Note: the PDK is modified. The flow below ran on ASAP7 with modified .lib files, in which the cells' delays, pin capacitances and power were randomly rescaled. The results are therefore not those of the original ASAP7. The other PDK files (.lef, .gds, wire RC) are unchanged.

<file path="src/rtl/bless_traffic_gen.sv">
// Flit source/sink for one BLESS router local port: emits header+data packets with a
// saturating wait age on the header, and checks ejected packets against the same payload rule.
module bless_traffic_gen #(
  parameter int              CW      = 28,
  parameter int              DW      = 128,
  parameter int              DEST_W  = 4,
  parameter int              AGE_W   = 8,
  parameter int              MY_ID   = 0,
  parameter logic [DW-1:0]   PATTERN = 128'h0123456789abcdef0123456789abcdef
) (
  input  logic              clk,
  input  logic              rst,
  input  logic              start,
  input  logic [15:0]       num_pkts,
  input  logic [DEST_W-1:0] dest,
  input  logic [7:0]        gap,
  input  logic              mode,
  input  logic              inj_ready,
  output logic [CW-1:0]     inj_co,
  output logic [DW-1:0]     inj_do,
  input  logic [CW-1:0]     ej_ci,
  input  logic [DW-1:0]     ej_di,
  output logic              busy,
  output logic              done,
  output logic [15:0]       sent_cnt,
  output logic [15:0]       recv_cnt,
  output logic              err
);

  localparam int SEQ_W = CW - 1 - AGE_W - DEST_W;

  typedef enum logic [2:0] {S_IDLE, S_HEAD, S_DATA, S_GAP, S_DONE} state_t;

  function automatic logic [DW-1:0] f_payload(input logic [SEQ_W-1:0] seq, input logic m);
    logic [DW-1:0] w_rep;
    w_rep = '0;
    for (int i = 0; i < DW / 16; i++) w_rep[i*16 +: 16] = 16'(seq);
    return m ? PATTERN : w_rep;
  endfunction

  state_t            r_state, w_state_nx;
  logic [15:0]       r_left, w_left_nx;
  logic [DEST_W-1:0] r_dest, w_dest_nx;
  logic [7:0]        r_gap, w_gap_nx;
  logic [7:0]        r_gap_cnt, w_gap_cnt_nx;
  logic              r_mode, w_mode_nx;
  logic [AGE_W-1:0]  r_age, w_age_nx;
  logic [15:0]       r_sent, w_sent_nx;
  logic [CW-1:0]     r_inj_co, w_co_nx;
  logic [DW-1:0]     r_inj_do, w_do_nx;
  logic              r_busy, r_done, w_done_nx;

  logic              r_chk_pend;
  logic [SEQ_W-1:0]  r_chk_seq;
  logic [15:0]       r_recv;
  logic              r_err;

  // Every output is computed for the state being entered, so the registers show it
  // in the same cycle the FSM is in that state.
  always_comb begin
    // NOTE: every variable gets a default before the case so no path infers a latch.
    w_state_nx   = r_state;
    w_left_nx    = r_left;
    w_dest_nx    = r_dest;
    w_gap_nx     = r_gap;
    w_gap_cnt_nx = r_gap_cnt;
    w_mode_nx    = r_mode;
    w_age_nx     = r_age;
    w_sent_nx    = r_sent;
    w_co_nx      = '0;
    w_do_nx      = '0;
    w_done_nx    = 1'b0;
    case (r_state)
      S_IDLE: if (start) begin
        w_left_nx = num_pkts;
        w_dest_nx = dest;
        w_gap_nx  = gap;
        w_mode_nx = mode;
        w_age_nx  = '0;
        if (num_pkts != 16'd0) w_state_nx = S_HEAD;
        else                   w_done_nx  = 1'b1;
      end
      S_HEAD: if (inj_ready) begin
        w_sent_nx  = r_sent + 16'd1;
        w_left_nx  = r_left - 16'd1;
        w_do_nx    = f_payload(r_sent[SEQ_W-1:0], r_mode);
        w_state_nx = S_DATA;
      end else if (r_age != '1) begin
        w_age_nx = r_age + 1'b1;
      end
      S_DATA: begin
        w_age_nx = '0;
        if (r_left == 16'd0) begin
          w_state_nx = S_DONE;
          w_done_nx  = 1'b1;
        end else if (r_gap != 8'd0) begin
          w_state_nx   = S_GAP;
          w_gap_cnt_nx = r_gap - 8'd1;
        end else begin
          w_state_nx = S_HEAD;
        end
      end
      S_GAP: begin
        if (r_gap_cnt == 8'd0) w_state_nx   = S_HEAD;
        else                   w_gap_cnt_nx = r_gap_cnt - 8'd1;
      end
      S_DONE:  w_state_nx = S_IDLE;
      default: w_state_nx = S_IDLE;
    endcase
    // r_sent already reflects the previous acceptance when a new header is presented.
    if (w_state_nx == S_HEAD) w_co_nx = {1'b1, w_age_nx, r_sent[SEQ_W-1:0], w_dest_nx};
  end

  always_ff @(posedge clk) begin
    // NOTE: the sync reset clears every register, run parameters included, so a
    // mid-run reset leaves no stale configuration behind.
    if (rst) begin
      r_state   <= S_IDLE;
      r_left    <= '0;
      r_dest    <= '0;
      r_gap     <= '0;
      r_gap_cnt <= '0;
      r_mode    <= 1'b0;
      r_age     <= '0;
      r_sent    <= '0;
      r_inj_co  <= '0;
      r_inj_do  <= '0;
      r_busy    <= 1'b0;
      r_done    <= 1'b0;
    end else begin
      // NOTE: non-blocking assignments so all registers update from pre-edge values.
      r_state   <= w_state_nx;
      r_left    <= w_left_nx;
      r_dest    <= w_dest_nx;
      r_gap     <= w_gap_nx;
      r_gap_cnt <= w_gap_cnt_nx;
      r_mode    <= w_mode_nx;
      r_age     <= w_age_nx;
      r_sent    <= w_sent_nx;
      r_inj_co  <= w_co_nx;
      r_inj_do  <= w_do_nx;
      r_busy    <= (w_state_nx != S_IDLE);
      r_done    <= w_done_nx;
    end
  end

  // Ejection checker: header latched on one edge, its data word compared on the next.
  always_ff @(posedge clk) begin
    if (rst) begin
      r_chk_pend <= 1'b0;
      r_chk_seq  <= '0;
      r_recv     <= '0;
      r_err      <= 1'b0;
    end else begin
      if (r_chk_pend) begin
        r_recv <= r_recv + 16'd1;
        if (ej_di != f_payload(r_chk_seq, r_mode)) r_err <= 1'b1;
      end
      r_chk_pend <= ej_ci[CW-1];
      if (ej_ci[CW-1]) begin
        r_chk_seq <= ej_ci[DEST_W +: SEQ_W];
        if (ej_ci[DEST_W-1:0] != DEST_W'(MY_ID)) r_err <= 1'b1;
      end
    end
  end

  logic w_unused_age;
  assign w_unused_age = ^ej_ci[CW-2 -: AGE_W];

  assign inj_co   = r_inj_co;
  assign inj_do   = r_inj_do;
  assign busy     = r_busy;
  assign done     = r_done;
  assign sent_cnt = r_sent;
  assign recv_cnt = r_recv;
  assign err      = r_err;

endmodule

</file>
<file path="config.mk">
export PLATFORM = asap7
export DESIGN_NAME = bless_traffic_gen
export DESIGN_NICKNAME = d
export VERILOG_FILES = /design/src/rtl/bless_traffic_gen.sv
export SDC_FILE = /design/constraint.sdc
export NUM_CORES = 1
export LEC_CHECK = 0
export BC_NLDM_LIB_FILES = /design/modified/asap7sc7p5t_AO_RVT_FF_nldm_211120.lib /design/modified/asap7sc7p5t_INVBUF_RVT_FF_nldm_220122.lib /design/modified/asap7sc7p5t_OA_RVT_FF_nldm_211120.lib /design/modified/asap7sc7p5t_SIMPLE_RVT_FF_nldm_211120.lib /design/modified/asap7sc7p5t_SEQ_RVT_FF_nldm_220123.lib
export BUFFER_PORTS_ARGS = -buffer_cell BUFx2_ASAP7_75t_R
export CAP_MARGIN = 25
export CORE_AREA = 0.8 0.8 21.5 21.7
export CORNER = BC
export DETAILED_ROUTE_END_ITERATION = 12
export DIE_AREA = 0 0 22.3 22.5
export PLACE_DENSITY = 0.54
export SLEW_MARGIN = 20
export SYNTH_ARGS = -nofsm -noshare
export SYNTH_HDL_FRONTEND = slang
export SYNTH_SLANG_ARGS = --single-unit
</file>
<file path="constraint.sdc">
# times in ps, capacitances in fF
create_clock -name clk -period 795 [get_ports clk]
set_input_delay 159 -clock clk [delete_from_list [all_inputs] [get_ports clk]]
set_output_delay 159 -clock clk [all_outputs]
set_load 2 [all_outputs]
</file>
<file path="asap7_excerpts/config.mk">
# Some lines of asap7/config.mk
# The design's config.mk overrides what is set with ?=.
export DONT_USE_CELLS          = *x1p*_ASAP7* *xp*_ASAP7*
export DONT_USE_CELLS          += SDF* ICG*
export IO_PLACER_H             ?= M4
export IO_PLACER_V             ?= M5
export PLACE_DENSITY ?= 0.60
export MIN_ROUTING_LAYER       ?= M2
export MIN_CLK_ROUTING_LAYER   ?= M4
export MAX_ROUTING_LAYER       ?= M7
</file>
<file path="asap7_excerpts/tech.lef">
# Some lines of asap7/lef/asap7_tech_1x_201209.lef
LAYER M1
  TYPE ROUTING ;
  DIRECTION VERTICAL ;
  PITCH 0.036 ;
  WIDTH 0.018 ;
END M1
LAYER M2
  TYPE ROUTING ;
  DIRECTION HORIZONTAL ;
  WIDTH 0.018 ;
  PITCH 0.045 0.036 ;
END M2
LAYER M3
  TYPE ROUTING ;
  DIRECTION VERTICAL ;
  PITCH 0.036 ;
  WIDTH 0.018 ;
END M3
LAYER M4
  TYPE ROUTING ;
  DIRECTION HORIZONTAL ;
  PITCH 0.048 ;
  WIDTH 0.024 ;
END M4
LAYER M5
  TYPE ROUTING ;
  DIRECTION VERTICAL ;
  PITCH 0.048 ;
  WIDTH 0.024 ;
END M5
LAYER M6
  TYPE ROUTING ;
  DIRECTION HORIZONTAL ;
  PITCH 0.064 ;
  WIDTH 0.032 ;
END M6
LAYER M7
  TYPE ROUTING ;
  DIRECTION VERTICAL ;
  PITCH 0.064 ;
  WIDTH 0.032 ;
  TYPE ROUTING ;
  DIRECTION VERTICAL ;
END M7
# Some lines of asap7/lef/asap7sc7p5t_28_R_1x_220121a.lef
SITE asap7sc7p5t
  CLASS CORE ;
  SIZE 0.054 BY 0.270 ;
END asap7sc7p5t
</file>
<file path="asap7_excerpts/setRC.tcl">
# Some lines of asap7/setRC.tcl
# kohm/um and fF/um, for estimates until the routed wires are extracted.
set_layer_rc -layer M2 -resistance 4.62311E-02 -capacitance 1.84542E-01
set_layer_rc -layer M3 -resistance 3.63251E-02 -capacitance 1.53955E-01
set_layer_rc -layer M4 -resistance 2.03083E-02 -capacitance 1.89434E-01
set_layer_rc -layer M5 -resistance 1.93005E-02 -capacitance 1.71593E-01
set_layer_rc -layer M6 -resistance 1.18619E-02 -capacitance 1.76146E-01
set_layer_rc -layer M7 -resistance 1.25311E-02 -capacitance 1.47030E-01
set_wire_rc -signal -resistance 3.23151E-02 -capacitance 1.73323E-01
set_wire_rc -clock -resistance 5.13971E-02 -capacitance 1.44549E-01
</file>
<file path="asap7_excerpts/modified/cells.lib">
/* modified .lib: these are not the original PDK's values */
/* An excerpt, not the whole library; the values are the modified ones that the flow read. It holds,
   for a selection of cell families, the type with the most total area after synthesis (run 1). It
   also covers part of the worst setup path after layout (run 1). Delay tables are given for some
   arcs of that path, cut to the rows and columns near its slews and loads. Further tables are
   examples, with their first few index points only. Units and nominal conditions, the same in each
   file, are given once. Everything else is left out. */
/* /design/modified/asap7sc7p5t_AO_RVT_FF_nldm_211120.lib (modified) */
library (asap7sc7p5t_AO_RVT_FF_nldm_211120) {
  delay_model : table_lookup;
  capacitive_load_unit (1,ff);
  leakage_power_unit : "1pW";
  time_unit : "1ps";
  voltage_unit : "1V";
  nom_voltage : 0.77;
  lu_table_template (delay_template_7x7_x1) {
    variable_1 : input_net_transition;
    variable_2 : total_output_net_capacitance;
  }
  cell (AO21x1_ASAP7_75t_R) {
    area : 0.08748;
    leakage_power () {
      value : 168.131;
    }
    pin (Y) {
      direction : output;
      function : "(A1 * A2) + (B)";
      max_capacitance : 46.08;
      timing () {
        related_pin : "A1";
        timing_sense : positive_unate;
        timing_type : combinational;
        cell_rise (delay_template_7x7_x1) {
          index_1 ("5, 10");
          index_2 ("0.72, 1.44, 2.88");
          values ( \
            "11.3211, 13.4096, 17.1504", \
            "12.1272, 14.2191, 17.9549" \
          );
        }
      }
    }
    pin (A1) {
      direction : input;
      capacitance : 0.706809;
    }
    pin (A2) {
      direction : input;
      capacitance : 0.722957;
    }
    pin (B) {
      direction : input;
      capacitance : 0.723288;
    }
  }
}
/* /design/modified/asap7sc7p5t_INVBUF_RVT_FF_nldm_220122.lib (modified) */
library (asap7sc7p5t_INVBUF_RVT_FF_nldm_211120) {
  lu_table_template (delay_template_7x7_x1) {
    variable_1 : input_net_transition;
    variable_2 : total_output_net_capacitance;
  }
  power_lut_template (power_template_7x7_x1) {
    variable_1 : input_transition_time;
    variable_2 : total_output_net_capacitance;
  }
  cell (BUFx2_ASAP7_75t_R) {
    area : 0.0729;
    leakage_power () {
      value : 137.426;
    }
    pin (Y) {
      direction : output;
      function : "A";
      max_capacitance : 92.16;
      timing () {
        related_pin : "A";
        timing_sense : positive_unate;
        timing_type : combinational;
        cell_rise (delay_template_7x7_x1) {
          index_1 ("5, 10");
          index_2 ("2.88, 5.76, 11.52");
          values ( \
            "16.3575, 20.7867, 29.1675", \
            "18.0165, 22.4483, 30.8276" \
          );
        }
      }
      internal_power () {
        related_pin : "A";
        rise_power (power_template_7x7_x1) {
          index_1 ("5, 10");
          index_2 ("1.44, 2.88, 5.76");
          values ( \
            "0.234319, 0.245013, 0.256362", \
            "0.227306, 0.236617, 0.247421" \
          );
        }
      }
    }
    pin (A) {
      direction : input;
      capacitance : 0.68668;
    }
  }
  cell (INVx1_ASAP7_75t_R) {
    area : 0.04374;
    leakage_power () {
      value : 62.2969;
    }
    pin (Y) {
      direction : output;
      function : "!A";
      max_capacitance : 46.08;
      timing () {
        related_pin : "A";
        timing_sense : negative_unate;
        timing_type : combinational;
        cell_fall (delay_template_7x7_x1) {
          index_1 ("5, 10, 20, 40");
          index_2 ("2.88, 5.76");
          values ( \
            "9.82664, 16.5632", \
            "11.4834, 18.1543", \
            "14.5025, 21.4617", \
            "18.8812, 27.5224" \
          );
        }
      }
      internal_power () {
        related_pin : "A";
        rise_power (power_template_7x7_x1) {
          index_1 ("5, 10");
          index_2 ("0.72, 1.44");
          values ( \
            "0.0905461, 0.0932541", \
            "0.0871804, 0.0888102" \
          );
        }
      }
    }
    pin (A) {
      direction : input;
      capacitance : 0.820459;
    }
  }
}
/* /design/modified/asap7sc7p5t_OA_RVT_FF_nldm_211120.lib (modified) */
library (asap7sc7p5t_OA_RVT_FF_nldm_211120) {
  lu_table_template (delay_template_7x7_x1) {
    variable_1 : input_net_transition;
    variable_2 : total_output_net_capacitance;
  }
  cell (OA211x2_ASAP7_75t_R) {
    area : 0.11664;
    leakage_power () {
      value : 191.174;
    }
    pin (Y) {
      direction : output;
      function : "(A1 * B * C) + (A2 * B * C)";
      max_capacitance : 92.16;
      timing () {
        related_pin : "A1";
        timing_sense : positive_unate;
        timing_type : combinational;
        cell_rise (delay_template_7x7_x1) {
          index_1 ("5, 10, 20");
          index_2 ("1.44, 2.88");
          values ( \
            "30.9744, 35.5896", \
            "33.2459, 37.708", \
            "37.6194, 42.1898" \
          );
        }
      }
    }
    pin (A1) {
      direction : input;
      capacitance : 0.427521;
    }
    pin (A2) {
      direction : input;
      capacitance : 0.450631;
    }
    pin (B) {
      direction : input;
      capacitance : 0.345243;
    }
    pin (C) {
      direction : input;
      capacitance : 0.353336;
    }
  }
}
/* /design/modified/asap7sc7p5t_SIMPLE_RVT_FF_nldm_211120.lib (modified) */
library (asap7sc7p5t_SIMPLE_RVT_FF_nldm_250407) {
  lu_table_template (delay_template_7x7) {
    variable_1 : input_net_transition;
    variable_2 : total_output_net_capacitance;
  }
  cell (AND2x2_ASAP7_75t_R) {
    area : 0.08748;
    pin (Y) {
      direction : output;
      function : "(A * B)";
      max_capacitance : 92.16;
      timing () {
        related_pin : "B";
        timing_sense : positive_unate;
        timing_type : combinational;
        cell_rise (delay_template_7x7) {
          index_1 ("5, 10");
          index_2 ("1.44, 2.88");
          values ( \
            "13.0973, 15.3576", \
            "14.4067, 16.6571" \
          );
        }
      }
    }
    pin (A) {
      direction : input;
      capacitance : 0.497664;
    }
    pin (B) {
      direction : input;
      capacitance : 0.50777;
    }
  }
  cell (AND3x1_ASAP7_75t_R) {
    area : 0.08748;
    cell_leakage_power : 132.189;
    leakage_power () {
      value : 132.189;
    }
    pin (Y) {
      direction : output;
      function : "(A * B * C)";
      max_capacitance : 46.08;
    }
    pin (A) {
      direction : input;
      capacitance : 0.574923;
    }
    pin (B) {
      direction : input;
      capacitance : 0.538953;
    }
    pin (C) {
      direction : input;
      capacitance : 0.567967;
    }
  }
  cell (NAND2x1_ASAP7_75t_R) {
    area : 0.08748;
    cell_leakage_power : 100.041;
    leakage_power () {
      value : 100.041;
    }
    pin (Y) {
      direction : output;
      function : "(!A) + (!B)";
      max_capacitance : 46.08;
      timing () {
        related_pin : "A";
        timing_sense : negative_unate;
        timing_type : combinational;
        cell_rise (delay_template_7x7) {
          index_1 ("5, 10, 20");
          index_2 ("0.72, 1.44");
          values ( \
            "7.59984, 9.56206", \
            "9.2061, 11.18", \
            "12.0484, 14.3971" \
          );
        }
      }
    }
    pin (A) {
      direction : input;
      capacitance : 0.906343;
    }
    pin (B) {
      direction : input;
      capacitance : 0.907662;
    }
  }
  cell (NOR2x1_ASAP7_75t_R) {
    area : 0.08748;
    cell_leakage_power : 53.6713;
    leakage_power () {
      value : 53.6713;
    }
    pin (Y) {
      direction : output;
      function : "(!A * !B)";
      max_capacitance : 46.08;
      timing () {
        related_pin : "A";
        timing_sense : negative_unate;
        timing_type : combinational;
        cell_rise (delay_template_7x7) {
          index_1 ("5, 10, 20");
          index_2 ("0.72, 1.44");
          values ( \
            "6.93307, 8.86336", \
            "8.1784, 10.1703", \
            "9.78279, 12.1577" \
          );
        }
      }
    }
    pin (A) {
      direction : input;
      capacitance : 1.05676;
    }
    pin (B) {
      direction : input;
      capacitance : 1.07106;
    }
  }
  cell (OR3x1_ASAP7_75t_R) {
    area : 0.08748;
    cell_leakage_power : 76.447;
    leakage_power () {
      value : 76.447;
    }
    pin (Y) {
      direction : output;
      function : "(A) + (B) + (C)";
      max_capacitance : 46.08;
    }
    pin (A) {
      direction : input;
      capacitance : 0.764823;
    }
    pin (B) {
      direction : input;
      capacitance : 0.717429;
    }
    pin (C) {
      direction : input;
      capacitance : 0.756134;
    }
  }
  cell (OR4x1_ASAP7_75t_R) {
    area : 0.10206;
    pin (Y) {
      direction : output;
      function : "(A) + (B) + (C) + (D)";
      max_capacitance : 46.08;
      timing () {
        related_pin : "D";
        timing_sense : positive_unate;
        timing_type : combinational;
        cell_fall (delay_template_7x7) {
          index_1 ("10, 20");
          index_2 ("2.88, 5.76");
          values ( \
            "45.0205, 55.558", \
            "47.034, 57.5523" \
          );
        }
      }
    }
    pin (A) {
      direction : input;
      capacitance : 0.768608;
    }
    pin (B) {
      direction : input;
      capacitance : 0.717965;
    }
    pin (C) {
      direction : input;
      capacitance : 0.716431;
    }
    pin (D) {
      direction : input;
      capacitance : 0.737618;
    }
  }
  cell (OR5x1_ASAP7_75t_R) {
    area : 0.11664;
    pin (Y) {
      direction : output;
      function : "(A) + (B) + (C) + (D) + (E)";
      max_capacitance : 46.08;
      timing () {
        related_pin : "E";
        timing_sense : positive_unate;
        timing_type : combinational;
        cell_fall (delay_template_7x7) {
          index_1 ("20, 40, 80");
          index_2 ("2.88, 5.76");
          values ( \
            "56.024, 67.3048", \
            "59.2131, 70.5359", \
            "63.555, 75.039" \
          );
        }
      }
    }
    pin (A) {
      direction : input;
      capacitance : 0.663788;
    }
    pin (B) {
      direction : input;
      capacitance : 0.611299;
    }
    pin (C) {
      direction : input;
      capacitance : 0.608955;
    }
    pin (D) {
      direction : input;
      capacitance : 0.60943;
    }
    pin (E) {
      direction : input;
      capacitance : 0.657129;
    }
  }
  cell (TIELOx1_ASAP7_75t_R) {
    area : 0.04374;
    cell_leakage_power : 2.38359;
    leakage_power () {
      value : 2.38359;
    }
    pin (L) {
      direction : output;
      function : "0";
    }
  }
  cell (XNOR2x2_ASAP7_75t_R) {
    area : 0.16038;
    cell_leakage_power : 253.159;
    leakage_power () {
      value : 253.159;
    }
    pin (Y) {
      direction : output;
      function : "(A * B) + (!A * !B)";
      max_capacitance : 92.16;
      timing () {
        related_pin : "B";
        timing_sense : non_unate;
        timing_type : combinational;
        cell_rise (delay_template_7x7) {
          index_1 ("20, 40");
          index_2 ("1.44, 2.88");
          values ( \
            "28.2835, 30.9105", \
            "32.4614, 35.0912" \
          );
        }
      }
    }
    pin (A) {
      direction : input;
      capacitance : 0.984838;
    }
    pin (B) {
      direction : input;
      capacitance : 0.923049;
    }
  }
}
/* /design/modified/asap7sc7p5t_SEQ_RVT_FF_nldm_220123.lib (modified) */
library (asap7sc7p5t_SEQ_RVT_FF_nldm_220123) {
  lu_table_template (delay_template_7x7) {
    variable_1 : input_net_transition;
    variable_2 : total_output_net_capacitance;
  }
  power_lut_template (passive_power_template_7x1) {
    variable_1 : input_transition_time;
  }
  cell (DFFHQNx1_ASAP7_75t_R) {
    area : 0.2916;
    leakage_power () {
      value : 251.666;
    }
    pin (QN) {
      direction : output;
      function : "IQN";
      max_capacitance : 46.08;
      timing () {
        related_pin : "CLK";
        timing_sense : non_unate;
        timing_type : rising_edge;
        cell_rise (delay_template_7x7) {
          index_1 ("5, 10");
          index_2 ("0.72, 1.44");
          values ( \
            "42.1936, 46.3577", \
            "44.1598, 48.2741" \
          );
        }
      }
    }
    pin (CLK) {
      direction : input;
      capacitance : 0.475029;
      internal_power () {
        when : "(!D * !QN)";
        fall_power (passive_power_template_7x1) {
          index_1 ("5, 10, 20");
          values ( \
            "0.503657, 0.499592, 0.495973" \
          );
        }
      }
    }
    pin (D) {
      direction : input;
      capacitance : 0.565429;
    }
    ff (IQN,IQNN) {
      clocked_on : "CLK";
      next_state : "!D";
    }
  }
}
</file>
The following results are with the modified .lib, not the original.
**Yosys cells after proc, flatten, opt, wreduce, memory -nomap -nowiden**

Index checks and enable logic that the tools add are counted.

- Register bits: 255
- Output and inout port bits: 191
- Logic and storage cells: 85

- Add/subtract/negate cells: 6
- Equality and inequality tests: 11
- Multiplexer cells: 31
- Bitwise logic cells: 3
- Reductions and logical operators: 16

Operator list:

| cell | number |
|---|---|
| $ne 128x127->1 | 1 |
| $mux 127 | 1 |
| $mux 121 | 1 |
| $mux 8 | 6 |
| $add 16x1->16 const B | 2 |
| $mux 16 | 2 |
| $pmux 16 s2 | 1 |
| $mux 28 | 1 |
| $pmux 8 s3 | 1 |
| $logic_not 16->1 | 1 |
| $pmux 8 s2 | 1 |
| $reduce_bool 16->1 | 1 |
| $sub 16x1->16 const B | 1 |
| $sub 8x1->8 const B | 2 |
| $mux 3 | 5 |
| $pmux 3 s4 | 1 |
| $ne 2x2->1 const B | 5 |
| $add 8x1->8 const B | 1 |
| $logic_not 8->1 | 1 |
| $mux 4 | 2 |
| $ne 8x8->1 const B | 1 |
| $reduce_bool 8->1 | 1 |
| $mux 1 | 7 |
| $eq 3x1->1 const B | 2 |
| 14 further kinds | 19 |

**Logic depth before layout (Yosys ltp)**

Gate-level depths: netlist (run 1).

- Depth in word-level cells: 7
- Gate-level depth with buffers: 10

**Worst setup path before layout (run 1)**

No wires, ideal clock.

- Path kind: input to register
- Start: input port inj_ready
- End: register r_sent[14] (netlist: sent_cnt[14])
- Library setup time: 18.7 ps
- Arrival: 472.3 ps
- Slack: 304.0 ps
- Cell stages on the path: 8
- Path buffers: 0
- Cells stage by stage: INVx1 -> OR5x1 -> OR5x1 -> OR5x1 -> OR2x2 -> OR4x1 -> XNOR2x2 -> AND2x2

- Longest elaborated chain between the ends: 1

Ends and longest elaborated chain:

| item | line | source |
|---|---|---|
| from (decl) | 18 | `input logic inj_ready,` |
| $reduce_and 2->1 (no source line) | - |  |
| to (signal assigned) | 139 | `r_sent <= w_sent_nx;` |
| to (decl) | 48 | `logic [15:0] r_sent, w_sent_nx;` |

Every way passes these cells.
A chain may end at the register's enable or synchronous reset.

**Worst setup path after layout (run 1)**

Same ends and word-level chain as after synthesis.

**Use of the excerpt's cells after synthesis (run 1)**

Cells by type:

| cell | number | area of all instances (sq um) |
|---|---|---|
| DFFHQNx1 | 150 | 43.740 |
| BUFx2 | 184 | 13.414 |
| INVx1 | 171 | 7.480 |
| AO21x1 | 81 | 7.086 |
| NAND2x1 | 80 | 6.998 |
| XNOR2x2 | 38 | 6.094 |
| NOR2x1 | 69 | 6.036 |
| AND3x1 | 61 | 5.336 |
| OA211x2 | 40 | 4.666 |
| OR3x1 | 44 | 3.849 |
| AND2x2 | 37 | 3.237 |
| OR4x1 | 22 | 2.245 |
| OR5x1 | 8 | 0.933 |
| TIELOx1 | 1 | 0.044 |
| types not in the excerpt (20) | 228 | 27.600 |
| all cells | 1214 | 138.758 |

**Cell delays on the worst setup path of the routed design (run 1)**

Extracted parasitics: loads include the wires, and delays are computed at the effective capacitance, not at the whole load.

- Path kind: input to register
- Arrival at the input port: 159.0 ps

Arcs:

| cell | pins | transitions | wire delay to the input (ps) | slew at the input (ps) | fanout | load (fF) | arc delay (ps) |
|---|---|---|---|---|---|---|---|
| BUFx2 | A -> Y | rise -> rise | 0.0 | 0.1 | 4 | 3.97 | 16.1 |
| INVx1 | A -> Y | rise -> fall | 0.8 | 16.9 | 6 | 5.64 | 20.0 |
| OR5x1 | D -> Y | fall -> fall | 0.4 | 31.9 | 5 | 4.20 | 62.9 |
| OR5x1 | E -> Y | fall -> fall | 0.7 | 41.4 | 5 | 3.95 | 63.4 |
| OR5x1 | E -> Y | fall -> fall | 0.4 | 39.1 | 4 | 3.76 | 62.1 |
| OR2x2 | B -> Y | fall -> fall | 1.0 | 38.3 | 4 | 3.31 | 37.3 |
| OR4x1 | D -> Y | fall -> fall | 0.1 | 18.1 | 4 | 3.32 | 48.1 |
| XNOR2x2 | B -> Y | fall -> rise | 0.4 | 32.3 | 1 | 0.60 | 29.3 |
| AND2x2 | B -> Y | rise -> rise | 0.1 | 8.0 | 1 | 0.63 | 12.6 |

- Arrival: 514.6 ps
- Required time: 858.7 ps
- Slack: 344.1 ps

The following results are with the modified .lib, not the original.
==> results.toml, run 1 <==
[die]
standard_cell_rows = 77
fp.dieW_um = 22.3
top_level_ports = 380
total_die_area_um2 = 502
die_y_um = 22.5
initial_core_util_pct = 32.3
floorplan.core_area_um2 = 430

[clock_network]
path_clk_slew_ps = 17
cts_tree = "built"
clockBufferDepth = 2
cts_inserted_buffers = 17
cts_resized = 0
cts_root_buffer = "BUFx4_ASAP7_75t_R"
cts_hold_buffers = 0
clock_tree.htree_level_count = 4
clkLatencyLatePin_ps = 82
postCtsSetupBuffers = 0
cts_sinks = 150

[routing]
detail_route.iter0.violations = 233
m3RoutedLength_mm = 1.65
wl_final_mm = 3.72
m4_wirelength_um = 379
drt-wirelength-per-cell_um = 2.34
ant_nets = 0
wire_length_the_detailed_router_placed_on_m2_mm = 1.51
avgViaCountPerCell = 7.04
drc_violations_left = 0
drt_pass1_iterations = 4
route.top_layer_used = "M5"
route.vias.total = 11200

[yosys]
synth_comb_area_leader = "simple AND/OR/NAND/NOR gates"
netlist-cell-type-count = 34
synth.cell_area_um2 = 139
synth_adder_area_share_pct = 0
postSynth.asyncResetShare_pct = 0
yosys.area_share.xor_xnor_pct = 6.24
seq_area_frac_synth_pct = 31.5
post_synthesis_share_of_cell_area_spent_on_and_or_nand_and_nor_gates_pct = 25.2
synth_seq_cells = 150
post_synth_main_area_contributors = "DFFHQNx1_ASAP7_75t_R, BUFx2_ASAP7_75t_R, INVx1_ASAP7_75t_R, AO21x1_ASAP7_75t_R, NAND2x1_ASAP7_75t_R"
synth_compound_area_share_pct = 21.9
synth_cells = 1214
synth.largest_area_cell = "DFFHQNx1_ASAP7_75t_R"
yosysTopAreaCellShare_pct = 31.5
ys_dominant_reg_cell = "DFFHQNx1_ASAP7_75t_R"
synth_area_per_cell_um2 = 0.114
ys_warn_count = 1

[critical_path]
path_buf_inv = 2
arrival_ps = 515
worst-r2r-setup-slack_ps = 353
path_cells = "BUFx2 > INVx1 > OR5x1 > OR5x1 > OR5x1 > OR2x2 > OR4x1 > XNOR2x2 > AND2x2"
timing.critical_path.required_ps = 859
critical_path_class = "in -> reg"
worstSetupStartpointType = "input port"
crit_fanout = 6
worstSetupEndpointType = "flip-flop"
slowest_delay_ps = 63
path_common_cell = "OR5x1_ASAP7_75t_R"
timing.critical_path.max_delay_family = "simple AND/OR/NAND/NOR gates"
crit_slowest_cell = "OR5x1_ASAP7_75t_R"

[final_layout]
drive_above_1_share_pct = 41.8
final_common_cell = "BUFx2_ASAP7_75t_R"
seq_area_um2 = 43.8
nets = 1614
multi_input_area_um2 = 74.1
area_delta_synth_final_pct = 17.9
layout.filler_cells = 2172
final_cell_count_no_fill = 1592
layout_common_cells = "BUFx2_ASAP7_75t_R, INVx1_ASAP7_75t_R, DFFHQNx1_ASAP7_75t_R"
number_of_diodes_added_for_antenna_fixing = 0

[global_routing]
grt_pass1_vias = 10600
gr-usage-all-layers_pct = 8.83
global_route.overflow_total = 0
grt_max_degree = 75
wire_length_of_the_first_global_routing_pass_mm = 5.61

[timing]
max_slew_margin_pct = 28.6
setup_tns_ps = 0
finalWorstPathRequiredPeriod_ps = 451
max_freq_ghz = 2.22
grt_setup_unrepaired = "false"
tightest_slew_ps = 229
setup_viol_count_final = 0
fin_worst_skew_ps = 14.4
final-hold-violation-count = 0
final.setup.worst_slack_ps = 344
timing.final.max_slew_violations = 0
final.period_utilization_pct = 56.7

[placed_design]
placement.setup.worst_slack_ps = 261
dp_hpwl_mm = 2.93
placed_cells_incl_taps = 1560
place.gp.congestion = 0.556
port_buffers = 367

[power]
power_leakage_nw = 171
cellPowerDensity_nw_per_um2 = 4580
finalPower_w = 0.000749
maximum_resistive_drop_on_vdd_uv = 1710

[outcome]
run_status = "finished clean"

[flow_run]
max_cap_viol_count = 0

[hold_path]
holdCritPathClass = "reg -> reg"
[Yosys cell counts (all sizes together) (2+ instances only)]
| cell | number |
|---|---|
| INV | 171 |
| OR2 | 13 |
| AND4 | 32 |
| OAI22 | 10 |
| OR5 | 8 |
| OA31 | 2 |
| OA222 | 2 |
| NOR3 | 2 |
| AO221 | 6 |
| AND3 | 61 |
| OA21 | 40 |
| OA211 | 40 |
| AOI21 | 20 |
| AND2 | 37 |
| OR4 | 22 |
| NOR2 | 69 |
| XNOR2 | 38 |
| BUF | 184 |
| AO21 | 81 |
| NAND2 | 80 |
| AO22 | 15 |
| AOI211 | 4 |
| AO32 | 18 |
| AND5 | 14 |
| OR3 | 44 |
| DFFHQN | 150 |
| AOI22 | 3 |
| XOR2 | 16 |
| OA22 | 5 |
| OAI21 | 23 |
[per-stage QoR]
stage	hold WS [ps]	cell area, um^2	utilization [%]
2_1_floorplan	48.6	139	-
3_3_place_gp	50.0	157	36.6
3_5_place_dp	50.2	157	36.6
4_1_cts	49.5	164	38.0
5_1_grt	49.5	164	38.0
6_report	46.4	164	38.0
[kinds of logic after synthesis]
logic type,Yosys count
other,1
flip-flops,150
AO/OA/AOI/OAI,272
XOR/XNOR,54
AND/OR/NAND/NOR,382
buffers and inverters,355
[layer usage]
layer	vias to the layer above	GRT usage (%)
M5	0	3.27
M3	704	16.6
M1	4409	-
M6	0	0
M2	5960	19.7
M7	-	0
M4	142	3.85
[registers in the layout, indices dropped and copies added, names as in the netlist, 3 cells and up]
| signal | flops |
|---|---|
| inj_co | 28 |
| recv_cnt | 16 |
| r_state | 3 |
| r_gap | 8 |
| r_gap_cnt | 8 |
| r_chk_seq | 15 |
| r_dest | 4 |
| sent_cnt | 16 |
| r_age | 8 |
| r_left | 16 |
| inj_do | 23 |
[final timing paths]
path / startpoint / to / depth (start not counted)
hold / removal: sent_cnt[4]$_SDFFE_PP0P_ / inj_co[8]$_SDFF_PP0_ / 1
setup reg to reg: r_state[1]$_SDFF_PP0_ / inj_co[14]$_SDFF_PP0_ / 7
setup / recovery: inj_ready / sent_cnt[14]$_SDFFE_PP0P_ / 9
hold reg to reg: sent_cnt[4]$_SDFFE_PP0P_ / inj_co[8]$_SDFF_PP0_ / 1
[where the power goes]
group	internal, W	total [W]	switching, W
sequential	0.000211	0.000230	0.0000192
clock	0.000188	0.000322	0.000135
combinational	0.0000866	0.000196	0.000110
total	0.000485	0.000749	0.000263
[layout make-up]
cell class,instances,share of cell area [%]
repair buffers,373,16.7
multi-input cells,708,45.3
tie cells,4,0.107
well taps,154,2.75
inverters,171,4.57
clock inverters,9,0.847
clock buffers,23,3.00
flip-flops and latches,150,26.8
(Power assumes the default switching activity.)
==> run 2, diff against run 1 <==
Clock period 795 ps to 460 ps, I/O delays scaled along.
The following results are with the modified .lib, not the original.
==> run 2 against run 1 <==
Net effect: power up 71%; sequential power up 73%; count of clock-buffer cells in the layout up 1; clock power up 68%; wire length up 0.35%; combinational power up 74%; design area up 0.38%; first-iteration DRC count down 13%; hold slack worse by 13 ps; highest routed layer unchanged; critical endpoint unchanged; critical path depth down 1.
==> results.toml, run 2 (synthesized netlist as in run 1, its figures left out) <==
[outcome]
run_status = "finished clean"

[die]
initial_core_util_pct = 32.3
top_level_ports = 380
total_die_area_um2 = 502
standard_cell_rows = 77
floorplan.core_area_um2 = 430
fp.dieW_um = 22.3
die_y_um = 22.5

[global_routing]
grt_pass1_vias = 10600
wire_length_of_the_first_global_routing_pass_mm = 5.59
gr-usage-all-layers_pct = 8.81
grt_max_degree = 37
global_route.overflow_total = 0

[power]
power_leakage_nw = 172
cell_internal_pwr_w = 0.000834
power.share.combinational_pct = 26.6
maximum_resistive_drop_on_vdd_uv = 3170
power_frac_seq_pct = 31.1
power.clock.fraction_pct = 42.3
net-switching-power_w = 0.000447
cellPowerDensity_nw_per_um2 = 7810
p_sw_share_pct = 34.9

[critical_path]
timing.critical_path.required_ps = 523
crit_fanout = 7
crit_slowest_cell = "DFFHQNx1_ASAP7_75t_R"
path_common_cell = "OR5x1_ASAP7_75t_R"
path_cells = "INVx1 > OR5x1 > OR5x1 > OR5x1 > OR2x2 > OR4x1 > XNOR2x2 > AND2x2"
slowest_delay_ps = 68
critical_path_class = "reg -> reg"
worstSetupStartpointType = "flip-flop"
worstSetupEndpointType = "flip-flop"
arrival_ps = 474

[routing]
detail_route.iter0.violations = 203
wl_final_mm = 3.73
drt-wirelength-per-cell_um = 2.33
ant_nets = 0
avgViaCountPerCell = 6.89
route.vias.total = 11100
drc_violations_left = 0
m3RoutedLength_mm = 1.65
drt_pass1_iterations = 6
m4_wirelength_um = 404
wire_length_the_detailed_router_placed_on_m2_mm = 1.49

[clock_network]
cts_resized = 0
cts_inserted_buffers = 17
path_clk_slew_ps = 14
cts_root_buffer = "BUFx4_ASAP7_75t_R"
clkLatencyLatePin_ps = 75
cts_tree = "built"
cts_hold_buffers = 0
cts_sinks = 150
clock_tree.htree_level_count = 4
clockBufferDepth = 2
postCtsSetupBuffers = 0

[final_layout]
largest_reg_flops = 28
number_of_diodes_added_for_antenna_fixing = 0
final_core_util_pct = 38.2
nets = 1625
final_common_cell = "BUFx2_ASAP7_75t_R"
drive_above_1_share_pct = 42.2
postLayoutCellArea_um2 = 164
area_delta_synth_final_pct = 18.3
layout_common_cells = "BUFx2_ASAP7_75t_R, INVx1_ASAP7_75t_R, DFFHQNx1_ASAP7_75t_R"

[timing]
tightest_slew_ps = 161
finalWorstPathRequiredPeriod_ps = 411
setup_viol_count_final = 0
final-hold-violation-count = 0
final.period_utilization_pct = 89.3
max_freq_ghz = 2.44
setup_tns_ps = 0
grt_setup_unrepaired = "false"
fin_worst_skew_ps = 5.80
max_slew_margin_pct = 49.6
timing.final.max_slew_violations = 0

[placed_design]
port_buffers = 367
placedInstanceArea_um2 = 158
dp_hpwl_mm = 3.01
place.gp.congestion = 0.563

[flow_run]
max_cap_viol_count = 0

[hold_path]
holdCritPathClass = "in -> reg"
-- run 2: final timing paths --
kind / from / end / slack, ps / cells after the start
setup reg to reg: r_state[1]$_SDFF_PP0_ / sent_cnt[14]$_SDFFE_PP0P_ / 49 / 8
setup / recovery: r_state[1]$_SDFF_PP0_ / sent_cnt[14]$_SDFFE_PP0P_ / 49 / 8
hold / removal: rst / busy$_SDFF_PP0_ / 34 / 2
hold reg to reg: r_dest[2]$_SDFF_PP0_ / inj_co[2]$_SDFF_PP0_ / 50 / 2
-- run 2: power by group through the flow --
stage / clock [W] / sequential [W] / combinational (W)
after floorplan: 0 / 0.000398 / 0.000275
after detailed placement: 0 / 0.000409 / 0.000341
final: 0.000542 / 0.000398 / 0.000341
after global routing: 0.000567 / 0.000400 / 0.000359
after global placement: 0 / 0.000409 / 0.000340
after CTS: 0.000551 / 0.000398 / 0.000342
-- run 2: cell type report --
type | instances | area [um^2]
tie | 4 | 0.175
timing repair buffer | 384 | 28.3
clock buffer | 24 | 4.91
clock inverter | 8 | 0.991
sequential | 150 | 43.8
fill | 2198 | 266
tap | 154 | 4.49
inverter | 171 | 7.48
multi-input combinational | 708 | 74.1
-- run 2: metal layers --
layer / part of all wire, % / global-route usage (%) / up-vias
M1: - / - / 4431
M2: 40 / 19.4 / 5806
M3: 44 / 16.7 / 672
M4: 11 / 4.20 / 141
M5: 4.8 / 3.05 / 0
M6: 0 / 0 / 0
M7: 0 / 0 / -
-- run 2: worst max-delay path: cells and delay by family, from the launching register on --
kind | cells | cell delay (ps)
xor gates and xnor gates | 1 | 29
buffers and inverters | 1 | 29
DFF | 1 | 68
and+or+nand+nor | 6 | 272
-- run 2: metrics by stage --
step | std cells | setup WS [ps] | hold slack [ps] | total power [W]
2_1_floorplan | 1217 | 36.0 | 48.6 | 0.000674
3_3_place_gp | 1571 | 25.8 | 49.9 | 0.000749
3_5_place_dp | 1571 | 23.8 | 50.0 | 0.000750
4_1_cts | 1603 | 48.3 | 29.5 | 0.00129
5_1_grt | 1603 | 37.4 | 29.0 | 0.00133
6_report | 1603 | 49.4 | 33.7 | 0.00128
==> run 3, diff against run 2 <==
Settings changed: PLACE_DENSITY 0.54 to 0.66.
The following results are with the modified .lib, not the original.
==> run 3 against run 2 <==
Net effect: clock power decreased by 5.4%; critical path depth unchanged; critical path type unchanged; wire length decreased by 1.1%; die area unchanged; worst setup slack improved by 9.3 ps; hold slack got worse by 2.9 ps; critical endpoint unchanged; highest routed layer unchanged; utilization about the same; combinational power about the same.
==> results.toml, run 3 (synthesized netlist as in run 1, its figures left out) <==
[timing]
max_freq_ghz = 2.49
timing.final.max_slew_violations = 0
grt_setup_unrepaired = "false"
setup_viol_count_final = 0
final.period_utilization_pct = 87.2
finalWorstPathRequiredPeriod_ps = 401
tightest_slew_ps = 169
max_slew_margin_pct = 47.2
setup_tns_ps = 0
final-hold-violation-count = 0
fin_hold_ws_ps = 30.8
fin_worst_skew_ps = 8.75

[final_layout]
final_cell_count_no_fill = 1601
drive_above_1_share_pct = 42.2
area_delta_synth_final_pct = 18.3
layout.filler_cells = 2067
nets = 1623
final_core_util_pct = 38.2
number_of_diodes_added_for_antenna_fixing = 0
largest_reg_flops = 28
layout_common_cells = "BUFx2_ASAP7_75t_R, INVx1_ASAP7_75t_R, DFFHQNx1_ASAP7_75t_R"
final_common_cell = "BUFx2_ASAP7_75t_R"

[flow_run]
max_cap_viol_count = 0

[critical_path]
arrival_ps = 466
crit_fanout = 7
crit_slowest_cell = "DFFHQNx1_ASAP7_75t_R"
path_buf_inv = 1
path_common_cell = "OR5x1_ASAP7_75t_R"
timing.critical_path.required_ps = 525
slowest_delay_ps = 68
worstSetupEndpointType = "flip-flop"
timing.critical_path.max_delay_family = "simple AND/OR/NAND/NOR gates"
worstSetupStartpointType = "flip-flop"
critical_path_class = "reg -> reg"
path_cells = "INVx1 > OR5x1 > OR5x1 > OR5x1 > OR2x2 > OR4x1 > XNOR2x2 > AND2x2"

[routing]
drt_pass1_iterations = 4
route.vias.total = 11300
ant_nets = 0
avgViaCountPerCell = 7.08
wl_final_mm = 3.69
drc_violations_left = 0
detail_route.iter0.violations = 236
drt-wirelength-per-cell_um = 2.31

[global_routing]
gr-usage-all-layers_pct = 8.68
wire_length_of_the_first_global_routing_pass_mm = 5.60
grt_pass1_vias = 10700
global_route.overflow_total = 0
grt_max_degree = 75

[power]
net-switching-power_w = 0.000456
p_sw_share_pct = 36.4
maximum_resistive_drop_on_vdd_uv = 3980
cellPowerDensity_nw_per_um2 = 7620
finalPower_w = 0.00125
power_frac_seq_pct = 31.7
power.clock.fraction_pct = 41.0
power_leakage_nw = 172
cell_internal_pwr_w = 0.000795
power.share.combinational_pct = 27.4

[clock_network]
cts_root_buffer = "BUFx4_ASAP7_75t_R"
path_clk_slew_ps = 15
postCtsSetupBuffers = 0
clockBufferDepth = 2
cts_sinks = 150
clkLatencyLatePin_ps = 77
clock_tree.htree_level_count = 4
cts_hold_buffers = 0
cts_inserted_buffers = 17
cts_tree = "built"
cts_resized = 0

[die]
standard_cell_rows = 77
fp.dieW_um = 22.3
die_y_um = 22.5
floorplan.core_area_um2 = 430
top_level_ports = 380
total_die_area_um2 = 502
initial_core_util_pct = 32.3

[hold_path]
holdCritPathClass = "in -> reg"

[placed_design]
dp_hpwl_mm = 2.95
place.gp.congestion = 0.571
port_buffers = 367
placed_cells_incl_taps = 1569

[outcome]
run_status = "finished clean"
[run 3: cell types whose count changed in the layout (fill, tap and decap cells not counted), sizes merged]
cell     delta
BUF         -5
CKINVDC     +2
INV         +1
[run 3: through the flow]
stage | instance area (um^2) | worst slack, ps
5_1_grt | 164 | 46.2
2_1_floorplan | 139 | 36.0
3_3_place_gp | 158 | 33.2
6_report | 164 | 58.8
4_1_cts | 164 | 56.9
3_5_place_dp | 158 | 30.9
[run 3: per-layer routing]
| layer | vias up | track usage, % | routed length [um] |
|---|---|---|---|
| M2 | 5934 | 19.5 | 1440 |
| M6 | 0 | 0 | 0 |
| M1 | 4427 | - | - |
| M5 | 0 | 3.25 | 204 |
| M3 | 795 | 16.8 | 1680 |
| M7 | - | 0 | 0 |
| M4 | 172 | 2.99 | 361 |
[run 3: worst reg2reg max path: stages, from the launching register on]
cell                  delay [ps]
DFFHQNx1_ASAP7_75t_R          68
INVx1_ASAP7_75t_R             30
OR5x1_ASAP7_75t_R             55
OR5x1_ASAP7_75t_R             63
OR5x1_ASAP7_75t_R             55
OR2x2_ASAP7_75t_R             33
OR4x1_ASAP7_75t_R             49
XNOR2x2_ASAP7_75t_R           29
AND2x2_ASAP7_75t_R            13
[run 3: power by group through the flow]
stage	Sequential [W]	Clock [W]	Combinational, W
final	0.000396	0.000513	0.000342
after CTS	0.000396	0.000519	0.000341
after global routing	0.000398	0.000534	0.000359
after floorplan	0.000398	0	0.000275
after detailed placement	0.000408	0	0.000340
after global placement	0.000407	0	0.000337
[run 3: path summary, 6_finish.rpt]
path	from	endpoint	slack [ps]	cells past startpoint
setup / recovery	r_state[1]$_SDFF_PP0_	sent_cnt[14]$_SDFFE_PP0P_	59	8
hold / removal	ej_ci[27]	r_chk_pend$_SDFF_PP0_	31	2
setup reg to reg	r_state[1]$_SDFF_PP0_	sent_cnt[14]$_SDFFE_PP0P_	59	8
hold reg to reg	r_dest[2]$_SDFF_PP0_	inj_co[2]$_SDFF_PP0_	43	2
[run 3: cell type report]
class                   instances  area (um^2)  area share [%]
clock buffers                  21         4.23            2.58
inverters                     171         7.48            4.56
well taps                     154         4.49            2.74
repair buffers                382         28.2            17.2
clock inverters                11         1.75            1.07
multi-input cells             708         74.1            45.1
tie cells                       4        0.175           0.107
flip-flops and latches        150         43.8            26.7
